[src/rtl/mips_pkg.sv]
// Shared constants and the F/D pipeline bundle for the five-stage MIPS core.
// Address-range helper serves the optional FETCH_ALIGN_CHECK_EN build.
package mips_pkg;

    localparam logic [31:0] PC_RESET_VAL = 32'h0000_3000;
    localparam logic [31:0] IM_BASE      = 32'h0000_3000;
    localparam logic [31:0] IM_LIMIT     = 32'h0000_6FFF;
    localparam logic [31:0] NOP          = 32'h0000_0000;

    typedef struct packed {
        logic [31:0] pc;
        logic [31:0] pc4;
        logic [31:0] instr;
        logic        valid;
        logic        exc_adel;
    } fd_t;

    localparam fd_t FD_RESET = '{
        pc:       32'h0,
        pc4:      32'h0,
        instr:    NOP,
        valid:    1'b0,
        exc_adel: 1'b0
    };

    // Misaligned or outside the instruction-memory window
    function automatic logic fetch_fault(input logic [31:0] pc);
        return (pc[1:0] != 2'b00) || (pc < IM_BASE) || (pc > IM_LIMIT);
    endfunction

endpackage

[src/rtl/fd_pipe_reg.sv]
// F/D pipeline register bank: stall-enabled, asynchronously reset.
// Reset loads a bubble (NOP, invalid, no exception).
module fd_pipe_reg
    import mips_pkg::*;
(
    input  logic clk,
    input  logic reset,
    input  logic stall,
    input  fd_t  d,
    output fd_t  q
);

    always_ff @(posedge clk or posedge reset) begin
        if (reset) begin
            q <= FD_RESET;
        end else if (!stall) begin
            q <= d;
        end
    end

endmodule

[src/rtl/f_fetch_stage.sv]
// Fetch stage: PC register, next-PC load and F/D register; never flushes.
// Define FETCH_ALIGN_CHECK_EN to flag misaligned/out-of-range fetches as AdEL.
module f_fetch_stage
    import mips_pkg::*;
(
    input  logic        clk,
    input  logic        reset,
    input  logic        stall,
    input  logic [31:0] next_PC,
    input  logic [31:0] F_Instr,
    output logic [31:0] F_PC,
    output logic [31:0] F_Pc4,
    output logic [31:0] D_PC,
    output logic [31:0] D_Pc4,
    output logic [31:0] D_Instr,
    output logic        D_valid,
    output logic        D_ExcAdEL
);

    logic [31:0] pc;
    logic        fault;
    fd_t         fd_d;
    fd_t         fd_q;

    always_ff @(posedge clk or posedge reset) begin
        if (reset) begin
            pc <= PC_RESET_VAL;
        end else if (!stall) begin
            pc <= next_PC;
        end
    end

`ifdef FETCH_ALIGN_CHECK_EN
    assign fault = fetch_fault(pc);
`else
    assign fault = 1'b0;
`endif

    // A faulting fetch still records its PC but carries a NOP into decode
    always_comb begin
        fd_d          = FD_RESET;
        fd_d.pc       = pc;
        fd_d.pc4      = pc + 32'd4;
        fd_d.instr    = fault ? NOP : F_Instr;
        fd_d.valid    = 1'b1;
        fd_d.exc_adel = fault;
    end

    fd_pipe_reg u_fd (
        .clk   (clk),
        .reset (reset),
        .stall (stall),
        .d     (fd_d),
        .q     (fd_q)
    );

    assign F_PC      = pc;
    assign F_Pc4     = pc + 32'd4;
    assign D_PC      = fd_q.pc;
    assign D_Pc4     = fd_q.pc4;
    assign D_Instr   = fd_q.instr;
    assign D_valid   = fd_q.valid;
    assign D_ExcAdEL = fd_q.exc_adel;

endmodule

[config.mk]
export PLATFORM = ihp-sg13g2
export DESIGN_NAME = f_fetch_stage
export DESIGN_NICKNAME = d
export VERILOG_FILES = /design/src/rtl/mips_pkg.sv /design/src/rtl/fd_pipe_reg.sv /design/src/rtl/f_fetch_stage.sv
export SDC_FILE = /design/constraint.sdc
export NUM_CORES = 1
export LEC_CHECK = 0
export ABC_AREA = 1
export ABC_CLOCK_PERIOD_IN_PS = 8300
export BUFFER_PORTS_ARGS = -buffer_cell sg13g2_buf_4
export CORE_ASPECT_RATIO = 0.6
export CORE_UTILIZATION = 50
export CTS_BUF_LIST = sg13g2_buf_4
export DETAILED_ROUTE_END_ITERATION = 8
export GPL_TIMING_DRIVEN = 0
export PLACE_DENSITY = 0.91
export RECOVER_POWER = 100
export SYNTH_ARGS = -nofsm -noshare
export SYNTH_HDL_FRONTEND = slang
export SYNTH_SLANG_ARGS = --single-unit
[constraint.sdc]
create_clock -name clk -period 8.3 [get_ports clk]
set_clock_uncertainty 0.1 [all_clocks]
set_input_delay 1.66 -clock clk [delete_from_list [all_inputs] [get_ports clk]]
set_output_delay 1.66 -clock clk [all_outputs]
set_load 0.1 [all_outputs]
==> metrics.cfg, run 1 <==
[outcome]
status=complete, but fails checks
violations=max-fanout violations

[placement]
place_area_mm2=0.01312
numPortBuffers=226
dp_cells=719
gp_congestion=0.6072
hpwlAfterDp_um=20990

[timing]
holdWs_ns=0.1919
rsz0062_at_grt=false
finalCriticalPeriod_ns=6.294
fmax_mhz=158.9
relSlewSlack=0.8131
setup_viol=0
hold_viol_final=0
fin_tns_setup_ns=0
drv_fanout=1
fin_crit_sh=0.7583
worstMarginPinSlew_ns=0.4688
slew_viol_final=0

[cts]
path_clk_slew_ns=0.04
cts.repair.resized=0
numCtsBuffers=49
insertion_delay_ns=0.38
cts_sinks=127
cts_setup_buffers=0
htree_num_levels=5
tritoncts=built
clockRootBuffer=buf_4
cts_hold_buf=0
cts_buffer_depth=3

[worst_hold_path]
min_to=u_fd.q[1]
hold_path_depth=1
hold_start=u_fd.q[1]
hp-class=reg2reg

[grt]
grtUsageTotal=0.1126
grt-ovfl-total=0
grt_pass1_wl_um=37520
antenna_found_initial=0
grt_pass1_vias=4722
grt_max_degree=17

[synthesis]
syn-num-nets=517
ys_seq_area_frac=0.6531
yosys_warnings=1
netlist_area_mm2=0.009526
synth_cell_types=24
ys_ff_latch=127
syn_inst=450
syn_avg_cell_area_um2=21.17

[detailed_routing]
vias_per_cell=5.663
post-route-drc-count=0
metal3WireLength_um=12520
dr.pass1.iters=4
wl_metal2_um=12650
wire_per_inst_um=33.11
vias=4355
wl_metal4_um=296
drt_iter0_drc=240
postRouteAntennaNets=0
drt-total-wl_um=25460

[critical_path]
max_stage_delay_ns=0.41
critPathBufInv=1
startpoint_type=flop
r2r-end=u_fd.q[63]
r2r_cells=15
cp_common_cell=nor3_1
worstPathArrival_ns=4.53
required_ns=6.54
crit_slowest_cell=nand4_1
cp-end-kind=primary output
crit_chain=nand2_1 > nor3_1 > nand4_1 > nor3_1 > nand4_1 > nor3_1 > nand4_1 > nor3_1 > nand4_1 > nor3_1 > nand2_2 > nor2_1 > xnor2_1 > buf_1
worstSetupPathType=reg2out
rrSetupSlack_ns=4.20
r2r-start=F_PC[2]
path_delay_family=simple AND/OR/NAND/NOR gates
path_max_fanout=5

[finish]
num-nets-final=837
drive_above_1_share=0.1495
multi_input_area_mm2=0.002852
register_area_mm2=0.006222
utilization=0.6963
antennaDiodeCount=0
fin_area_mm2=0.01262
syn_to_final_growth_pct=32.50
fin_cells=769
fill_cells=865

[die]
num_io_pins=229
rows=27
die_w_um=213.2
initial_core_util=0.5255
die_area_mm2=0.03025
taps=0
die_y_um=141.9
coreArea_mm2=0.01813

[pwr]
p_clk_frac=0.215
p_leak_nw=428.2
irDropWorstVdd_mv=2.045
power_density_mw_per_mm2=137.3
swShare=0.3197
power_frac_seq=0.527
p_sw_mw=0.5537
p_int_mw=1.178
pwr-share-comb=0.258

[flow_run]
maxCapViolCount=0

how the worst max path moves through the flow:
stage | startpoint | end | slack (ns) | cells after the start
after global routing | F_PC[2] | F_Pc4[29] | 1.50 | 14
final | F_PC[2] | F_Pc4[29] | 2.01 | 14
after detailed placement | F_PC[2] | F_Pc4[29] | 3.41 | 14
after global placement | reset | u_fd.q[61] | 3.43 | 2
after floorplan | F_PC[2] | F_Pc4[29] | 3.42 | 13
after CTS | F_PC[2] | F_Pc4[29] | 2.97 | 14
routing by layer:
| layer | track usage | part of all wire | up-vias |
|---|---|---|---|
| Metal1 | - | - | 2223 |
| Metal2 | 0.2602 | 0.50 | 2086 |
| Metal3 | 0.1966 | 0.49 | 46 |
| Metal4 | 0 | 0.012 | 0 |
| Metal5 | 0 | 0 | - |
power groups by stage:
stage	logic, mW	clock network [mW]	registers, mW
after global routing	0.463	0.407	0.917
after CTS	0.508	0.375	0.916
final	0.447	0.373	0.913
after detailed placement	0.508	0	0.922
after global placement	0.496	0	0.927
after floorplan	0.128	0	1.15
cells in the mapped netlist:
cell / number / area (µm²)
nor4_1: 1 / 10.89
o21ai_1: 37 / 335.7
tielo: 1 / 7.258
nor2_2: 1 / 10.89
nor3_2: 5 / 81.65
nor3_1: 1 / 9.072
dfrbpq_1: 127 / 6222
mux2_1: 59 / 1070
nand4_1: 5 / 54.43
xnor2_1: 17 / 246.8
a21oi_1: 37 / 335.7
nor2_1: 32 / 232.2
nand2_1: 42 / 304.8
inv_1: 36 / 196.0
nand3_1: 2 / 18.14
nand2_2: 2 / 21.77
buf_2: 1 / 9.072
and2_1: 5 / 45.36
nand2b_1: 2 / 18.14
xor2_1: 1 / 14.52
a21o_1: 1 / 12.70
inv_2: 1 / 7.258
nor2b_1: 8 / 72.58
buf_1: 26 / 188.7
metrics by stage:
step                      power, mW  setup WS [ns]
after floorplan               1.274          3.425
after global placement        1.423          3.429
after detailed placement      1.430          3.407
after CTS                     1.800          2.974
after global routing          1.787          1.502
final                         1.732          2.006
cell usage in the layout, fill, tap and decap left out, types with 6 or more instances in the layout:
| cell type | count |
|---|---|
| a21oi_1 | 37 |
| buf_1 | 231 |
| inv_1 | 37 |
| o21ai_1 | 37 |
| nor2b_1 | 8 |
| mux2_1 | 59 |
| nor3_1 | 6 |
| xnor2_1 | 17 |
| nand2_1 | 43 |
| dfrbpq_1 | 127 |
| nor2_1 | 33 |
| buf_4 | 113 |
kinds of logic (layout without fill, tap and decap cells):
logic type / Yosys count / after routing / share of synthesized area
other: 1 / 1 / 0.0007619
buffers and inverters: 64 / 383 / 0.04210
XOR/XNOR: 18 / 18 / 0.02743
multiplexers: 59 / 59 / 0.1124
AND/OR/NAND/NOR: 106 / 106 / 0.09238
AO/OA/AOI/OAI: 75 / 75 / 0.07181
flip-flops: 127 / 127 / 0.6531
layout make-up:
type                            instances  area share
Buffer                                 27     0.01553
Clock buffer                           49     0.05635
Clock inverter                          1   0.0004313
Inverter                               37     0.01610
Multi-Input combinational cell        258      0.2260
Sequential cell                       127      0.4930
Tie cell                                1   0.0005750
Timing Repair Buffer                  269      0.1921
registers in the layout, indices dropped and copies added, names as in the netlist:
| register | flops |
|---|---|
| F_PC | 32 |
| u_fd.q | 95 |
Power figures use the tool's default switching activity.
==> run 2: changes to the inputs <==
- ABC_CLOCK_PERIOD_IN_PS: 8300 -> 6500
- clock period: 8.3 -> 6.5 ns (I/O delays scaled with it)
==> run 2 against run 1 <==
The flow still finishes with violations (max-fanout violations); routed wire length about the same; final area increased by 0.37%; highest routed layer is now Metal5; largest power group unchanged; die area unchanged; hold slack about the same; critical endpoint is now F_Pc4[27]; critical path depth decreased by 2; largest cell class unchanged; power increased by 28%.
==> metrics.cfg, run 2 (synthesized netlist as in run 1, its figures left out) <==
[timing]
fin_crit_sh=0.8341
hold_viol_final=0  ; unchanged
fin_tns_setup_ns=0  ; unchanged
slew_viol_final=0  ; unchanged
setup_viol=0  ; unchanged
fmax_mhz=184.5
relSlewSlack=0.8128  ; about the same
drv_fanout=1  ; unchanged
finalCriticalPeriod_ns=5.422
rsz0062_at_grt=false
worstMarginPinSlew_ns=0.4695  ; +0.0007250 ns

[critical_path]
rrSetupSlack_ns=2.74  ; -1.46 ns
required_ns=5.10  ; -1.44 ns
cp.depth=12  ; -2
r2r_cells=15  ; unchanged
critPathBufInv=1  ; unchanged
max_stage_delay_ns=0.41  ; about the same
path_delay_family=simple AND/OR/NAND/NOR gates
path_max_fanout=5  ; unchanged
r2r-start=F_PC[2]
cp_common_cell=nand4_1
r2r-end=u_fd.q[63]
cp-end-kind=primary output
endpoint=F_Pc4[27]
worstSetupPathType=reg2out
worstPathArrival_ns=4.02  ; -0.51 ns
crit_slowest_cell=nand4_1
startpoint_type=flop
crit_chain=nand2_1 > nor3_1 > nand4_1 > nor3_1 > nand4_1 > nor3_2 > nand4_1 > nor3_2 > nand4_1 > nor3_1 > xnor2_1 > buf_1
crit_path_start=F_PC[2]

[cts]
cts.repair.resized=0  ; unchanged
cts_sinks=127  ; unchanged
numCtsBuffers=49  ; unchanged
cts_buffer_depth=3  ; unchanged
htree_num_levels=5  ; unchanged
cts_hold_buf=0  ; unchanged
tritoncts=built
cts_setup_buffers=0  ; unchanged
clockRootBuffer=buf_4
insertion_delay_ns=0.38  ; about the same
path_clk_slew_ns=0.04  ; about the same

[pwr]
irDropWorstVdd_mv=2.611  ; +28%
power_density_mw_per_mm2=174.7  ; +27%
total_power_mw=2.213  ; +28%
p_leak_nw=426.2  ; -0.47%

[outcome]
violations=max-fanout violations
status=complete, but fails checks

[die]
coreArea_mm2=0.01813  ; unchanged
die_y_um=141.9  ; unchanged
num_io_pins=229  ; unchanged
rows=27  ; unchanged
initial_core_util=0.5255  ; unchanged
die_area_mm2=0.03025  ; unchanged
taps=0  ; unchanged
die_w_um=213.2  ; unchanged

[finish]
antennaDiodeCount=0  ; unchanged
syn_to_final_growth_pct=32.99
num-nets-final=837  ; unchanged
largest_register_ffs=95  ; unchanged
drive_above_1_share=0.1586  ; +0.009103
fin_cells=769  ; unchanged
regMostFlops=u_fd.q
layout_common_cells=buf_1 (227), dfrbpq_1 (127), buf_4 (117), mux2_1 (59), nand2_1 (43)
layout_commonest_cell=buf_1

[detailed_routing]
vias_per_cell=5.674  ; +0.18%
dr.pass1.iters=4  ; unchanged
wire_per_inst_um=33.08  ; about the same
drt-total-wl_um=25440  ; about the same
post-route-drc-count=0  ; unchanged
vias=4363  ; +0.18%
drt_iter0_drc=253  ; +5.4%
postRouteAntennaNets=0  ; unchanged

[grt]
grt_max_degree=17  ; unchanged
grt-ovfl-total=0  ; unchanged
antenna_found_initial=0  ; unchanged
grtUsageTotal=0.1126  ; unchanged
grt_pass1_vias=4722  ; unchanged
grt_pass1_wl_um=37520  ; unchanged

[placement]
hpwlAfterDp_um=20990  ; unchanged
gp_congestion=0.6072  ; unchanged
numPortBuffers=226  ; unchanged
dp_cells=719  ; unchanged

[worst_hold_path]
hold_start=u_fd.q[1]
hp-class=reg2reg

[flow_run]
maxCapViolCount=0  ; unchanged

==> run 2: cell types whose count changed in the layout (fill, tap and decap cells not counted) <==
cell    previous run  this run
buf_1            231       227
buf_4            113       117
nor3_1             6         4
nor3_2             0         2
nor2_1            33        32
nor2_2             0         1
==> run 2: stage by stage <==
step                      area [µm²]  setup WS (ns)    util  hold slack [ns]
after floorplan                 9526          1.985       -           0.1628
after global placement         12810          1.989  0.7065           0.1779
after detailed placement       13120          1.967  0.7237           0.1822
after CTS                      13830          1.534  0.7633           0.1930
after global routing           12670         0.5969  0.6989           0.2077
final                          12670          1.078  0.6989           0.1919
==> run 2: cell type report <==
class	count	area, µm²
Multi-Input combinational cell	258	2870
Tie cell	1	7.258
Clock buffer	49	711.2
Timing Repair Buffer	269	2453
Buffer	27	196.0
Inverter	37	203.2
Clock inverter	1	5.443
Fill cell	861	5458
Sequential cell	127	6222
==> run 2: worst reg2reg max path, stage by stage, from the launching register on <==
cell	delay [ns]
dfrbpq_1	0.25
nand2_1	0.14
nor3_1	0.30
nand4_1	0.41
nor3_1	0.34
nand4_1	0.32
nor3_2	0.19
nand4_1	0.29
nor3_2	0.23
nand4_1	0.34
nor3_1	0.28
nand2_2	0.11
nor2_2	0.08
xnor2_1	0.14
nand2_1	0.08
nand2_1	0.04
==> run 2: report_power, final <==
part | internal, mW | switching, mW
Clock | 0.274 | 0.201
Sequential | 1.13 | 0.0341
Combinational | 0.100 | 0.472
Total | 1.51 | 0.707
==> run 2: layer usage <==
layer   part of all wire  GRT usage  wire (µm)
Metal2              0.50     0.2602      12600
Metal3              0.49     0.1966      12470
Metal4             0.014          0        345
Metal5           0.00098          0         25
==> run 2: worst min path at each step <==
stage	to	slack [ns]	cells past startpoint
6_report	u_fd.q[1]	0.19	1
3_5_place_dp	u_fd.q[1]	0.18	1
5_1_grt	u_fd.q[78]	0.21	2
2_1_floorplan	u_fd.q[79]	0.16	1
4_1_cts	u_fd.q[1]	0.19	1
3_3_place_gp	u_fd.q[1]	0.18	1
==> run 3: changes to the inputs <==
- ABC_AREA: 1 -> 0
- ABC_CLOCK_PERIOD_IN_PS: 6500 -> 4500
- CORE_UTILIZATION: 50 -> 47
- PLACE_DENSITY: 0.91 -> 0.88
- clock period: 6.5 -> 4.5 ns (I/O delays scaled with it)
==> run 3 against run 2 <==
The run still ends with max-fanout violations unresolved; via count increased by 11%; area after synthesis increased by 9.8%; register-to-register slack got worse by 0.57 ns; critical endpoint is now F_Pc4[30]; largest cell class unchanged.
==> metrics.cfg, run 3 <==
[timing]
worstMarginPinSlew_ns=0.4612  ; -0.008259 ns
fin_crit_sh=0.8162
relSlewSlack=0.8161  ; +0.003294
rsz0062_at_grt=false
fin_tns_setup_ns=0  ; unchanged
fmax_mhz=272.3
hold_viol_final=0  ; unchanged
slew_viol_final=0  ; unchanged
setup_viol=0  ; unchanged
drv_fanout=1  ; unchanged
finalCriticalPeriod_ns=3.673

[synthesis]
netlist_area_mm2=0.01046  ; +9.8%
syn_avg_cell_area_um2=22.20  ; +4.9%
syn_inst=471  ; +4.7%
ys.flop_type=dfrbpq_1
synth_top_cell_by_area=dfrbpq_1
ys_top_cells_by_area=dfrbpq_1 (60%), mux2_1 (15%), xnor2_1 (2.2%)
synthTopCellsByCount=dfrbpq_1 (127), mux2_1 (87), buf_1 (31), nand2_1 (25)
ys_ff_latch=127  ; unchanged
syn-num-nets=538  ; +4.1%
synth_cell_types=30  ; +25%
ys_seq_area_frac=0.5950  ; -0.05813
synth.most_common_cell=dfrbpq_1
synth_top_area_share=0.5950  ; -0.05813
yosys_warnings=1  ; unchanged

[detailed_routing]
vias_per_cell=6.082  ; +7.2%
drt-total-wl_um=28490  ; +12%
vias=4835  ; +11%
post-route-drc-count=0  ; unchanged
wire_per_inst_um=35.84  ; +8.3%
postRouteAntennaNets=0  ; unchanged
dr.pass1.iters=4  ; unchanged
drt_iter0_drc=289  ; +14%

[grt]
antenna_found_initial=0  ; unchanged
grt_pass1_vias=5279  ; +12%
grt-ovfl-total=0  ; unchanged
grtUsageTotal=0.1108  ; -0.001788
grt_max_degree=17  ; unchanged
grt_pass1_wl_um=42020  ; +12%

[cts]
cts_buffer_depth=3  ; unchanged
htree_num_levels=5  ; unchanged
cts_sinks=127  ; unchanged
cts_hold_buf=0  ; unchanged
clockRootBuffer=buf_4
cts_setup_buffers=0  ; unchanged
tritoncts=built
path_clk_slew_ns=0.04  ; about the same
numCtsBuffers=49  ; unchanged
insertion_delay_ns=0.38  ; about the same
cts.repair.resized=0  ; unchanged

[die]
die_w_um=227.6  ; +6.7%
rows=30  ; +11%
die_y_um=150.5  ; +6.1%
taps=0  ; unchanged
coreArea_mm2=0.02177  ; +20%
initial_core_util=0.4802  ; -0.04528
die_area_mm2=0.03426  ; +13%
num_io_pins=229  ; unchanged

[critical_path]
worstPathArrival_ns=2.67  ; -1.35 ns
r2r-end=u_fd.q[54]
startpoint_type=flop
required_ns=3.50  ; -1.60 ns
path_max_fanout=8  ; +3
r2r-start=F_PC[5]
rrSetupSlack_ns=2.17  ; -0.57 ns
r2r_cells=8  ; -7
worstSetupPathType=reg2out
cp-end-kind=primary output

[pwr]
p_leak_nw=600.4  ; +41%
irDropWorstVdd_mv=4.206  ; +61%
total_power_mw=3.336  ; +51%
power_density_mw_per_mm2=244.4  ; +40%

[finish]
antennaDiodeCount=0  ; unchanged
largest_register_ffs=95  ; unchanged
syn_to_final_growth_pct=30.54
layout_common_cells=buf_1 (237), dfrbpq_1 (127), buf_4 (121), mux2_1 (87), nand2_1 (25)
num-nets-final=863  ; +3.1%
multi_input_area_mm2=0.003683  ; +28%
layout_commonest_cell=buf_1
register_area_mm2=0.006222  ; unchanged
drive_above_1_share=0.1686  ; +0.009906
fill_cells=1102  ; +28%
fin_area_mm2=0.01365  ; +7.7%
regMostFlops=u_fd.q

[worst_hold_path]
min_to=u_fd.q[36]
hold_path_depth=2  ; +1
hp-class=reg2reg
hold_start=u_fd.q[36]

[placement]
numPortBuffers=227  ; +0.44%
gp_congestion=0.5851  ; -3.6%
place_area_mm2=0.01409  ; +7.4%
hpwlAfterDp_um=22870  ; +8.9%

[flow_run]
maxCapViolCount=0  ; unchanged

[outcome]
violations=max-fanout violations
status=complete, but fails checks

run 3: power breakdown:
group          switching (mW)  internal, mW  total (mW)
clock network           0.307         0.397       0.704
registers              0.0576          1.66        1.71
logic                   0.737         0.181       0.918
run 3: worst max-delay path by stage:
stage                end    start  cells past startpoint
3_5_place_dp   F_Pc4[30]  F_PC[3]                     10
5_1_grt        F_Pc4[30]  F_PC[5]                      9
4_1_cts        F_Pc4[30]  F_PC[3]                     10
2_1_floorplan    F_PC[0]    reset                      1
6_report       F_Pc4[30]  F_PC[5]                      9
3_3_place_gp    F_PC[25]    reset                      2
run 3: worst max-delay path, stage by stage, from the launching register on:
cell           delay (ns)
dfrbpq_1             0.25
nand4_1              0.19
dlygate4sd2_1        0.28
buf_1                0.16
nor4_1               0.44
dlygate4sd2_1        0.34
buf_1                0.20
nand3_1              0.14
xnor2_1              0.10
buf_4                0.19
run 3: final cells by class:
cell class | count | area share
inverter | 9 | 0.003589
timing repair buffer | 274 | 0.1824
clock inverter | 1 | 0.0003988
buffer | 49 | 0.03536
sequential | 127 | 0.4558
tie | 1 | 0.0005317
multi-input combinational | 285 | 0.2698
clock buffer | 49 | 0.05211
run 3: logic make-up (layout without fill, tap and decap cells):
family	Yosys count	in the layout	synth area share
XOR/XNOR	29	29	0.04026
AO/OA/AOI/OAI	44	44	0.04423
flip-flops	127	127	0.5950
multiplexers	87	87	0.1510
buffers and inverters	58	382	0.05102
AND/OR/NAND/NOR	125	125	0.1178
other	1	1	0.0006941
run 3: layer usage:
metal / routed length [µm] / up-vias / track usage
Metal5: 1 / - / 0
Metal1: - / 2387 / -
Metal4: 563 / 2 / 0
Metal2: 14290 / 2347 / 0.2611
Metal3: 13640 / 99 / 0.1900
run 3: stage by stage:
| step | utilization | setup WS (ns) | cells | hold WS, ns |
|---|---|---|---|---|
| after floorplan | - | 1.120 | 471 | 0.1809 |
| after global placement | 0.6316 | 0.3157 | 698 | 0.1787 |
| after detailed placement | 0.6473 | 1.641 | 745 | 0.1875 |
| after CTS | 0.6802 | 1.227 | 795 | 0.1987 |
| after global routing | 0.6269 | 0.5752 | 795 | 0.2128 |
| final | 0.6269 | 0.8271 | 795 | 0.1900 |
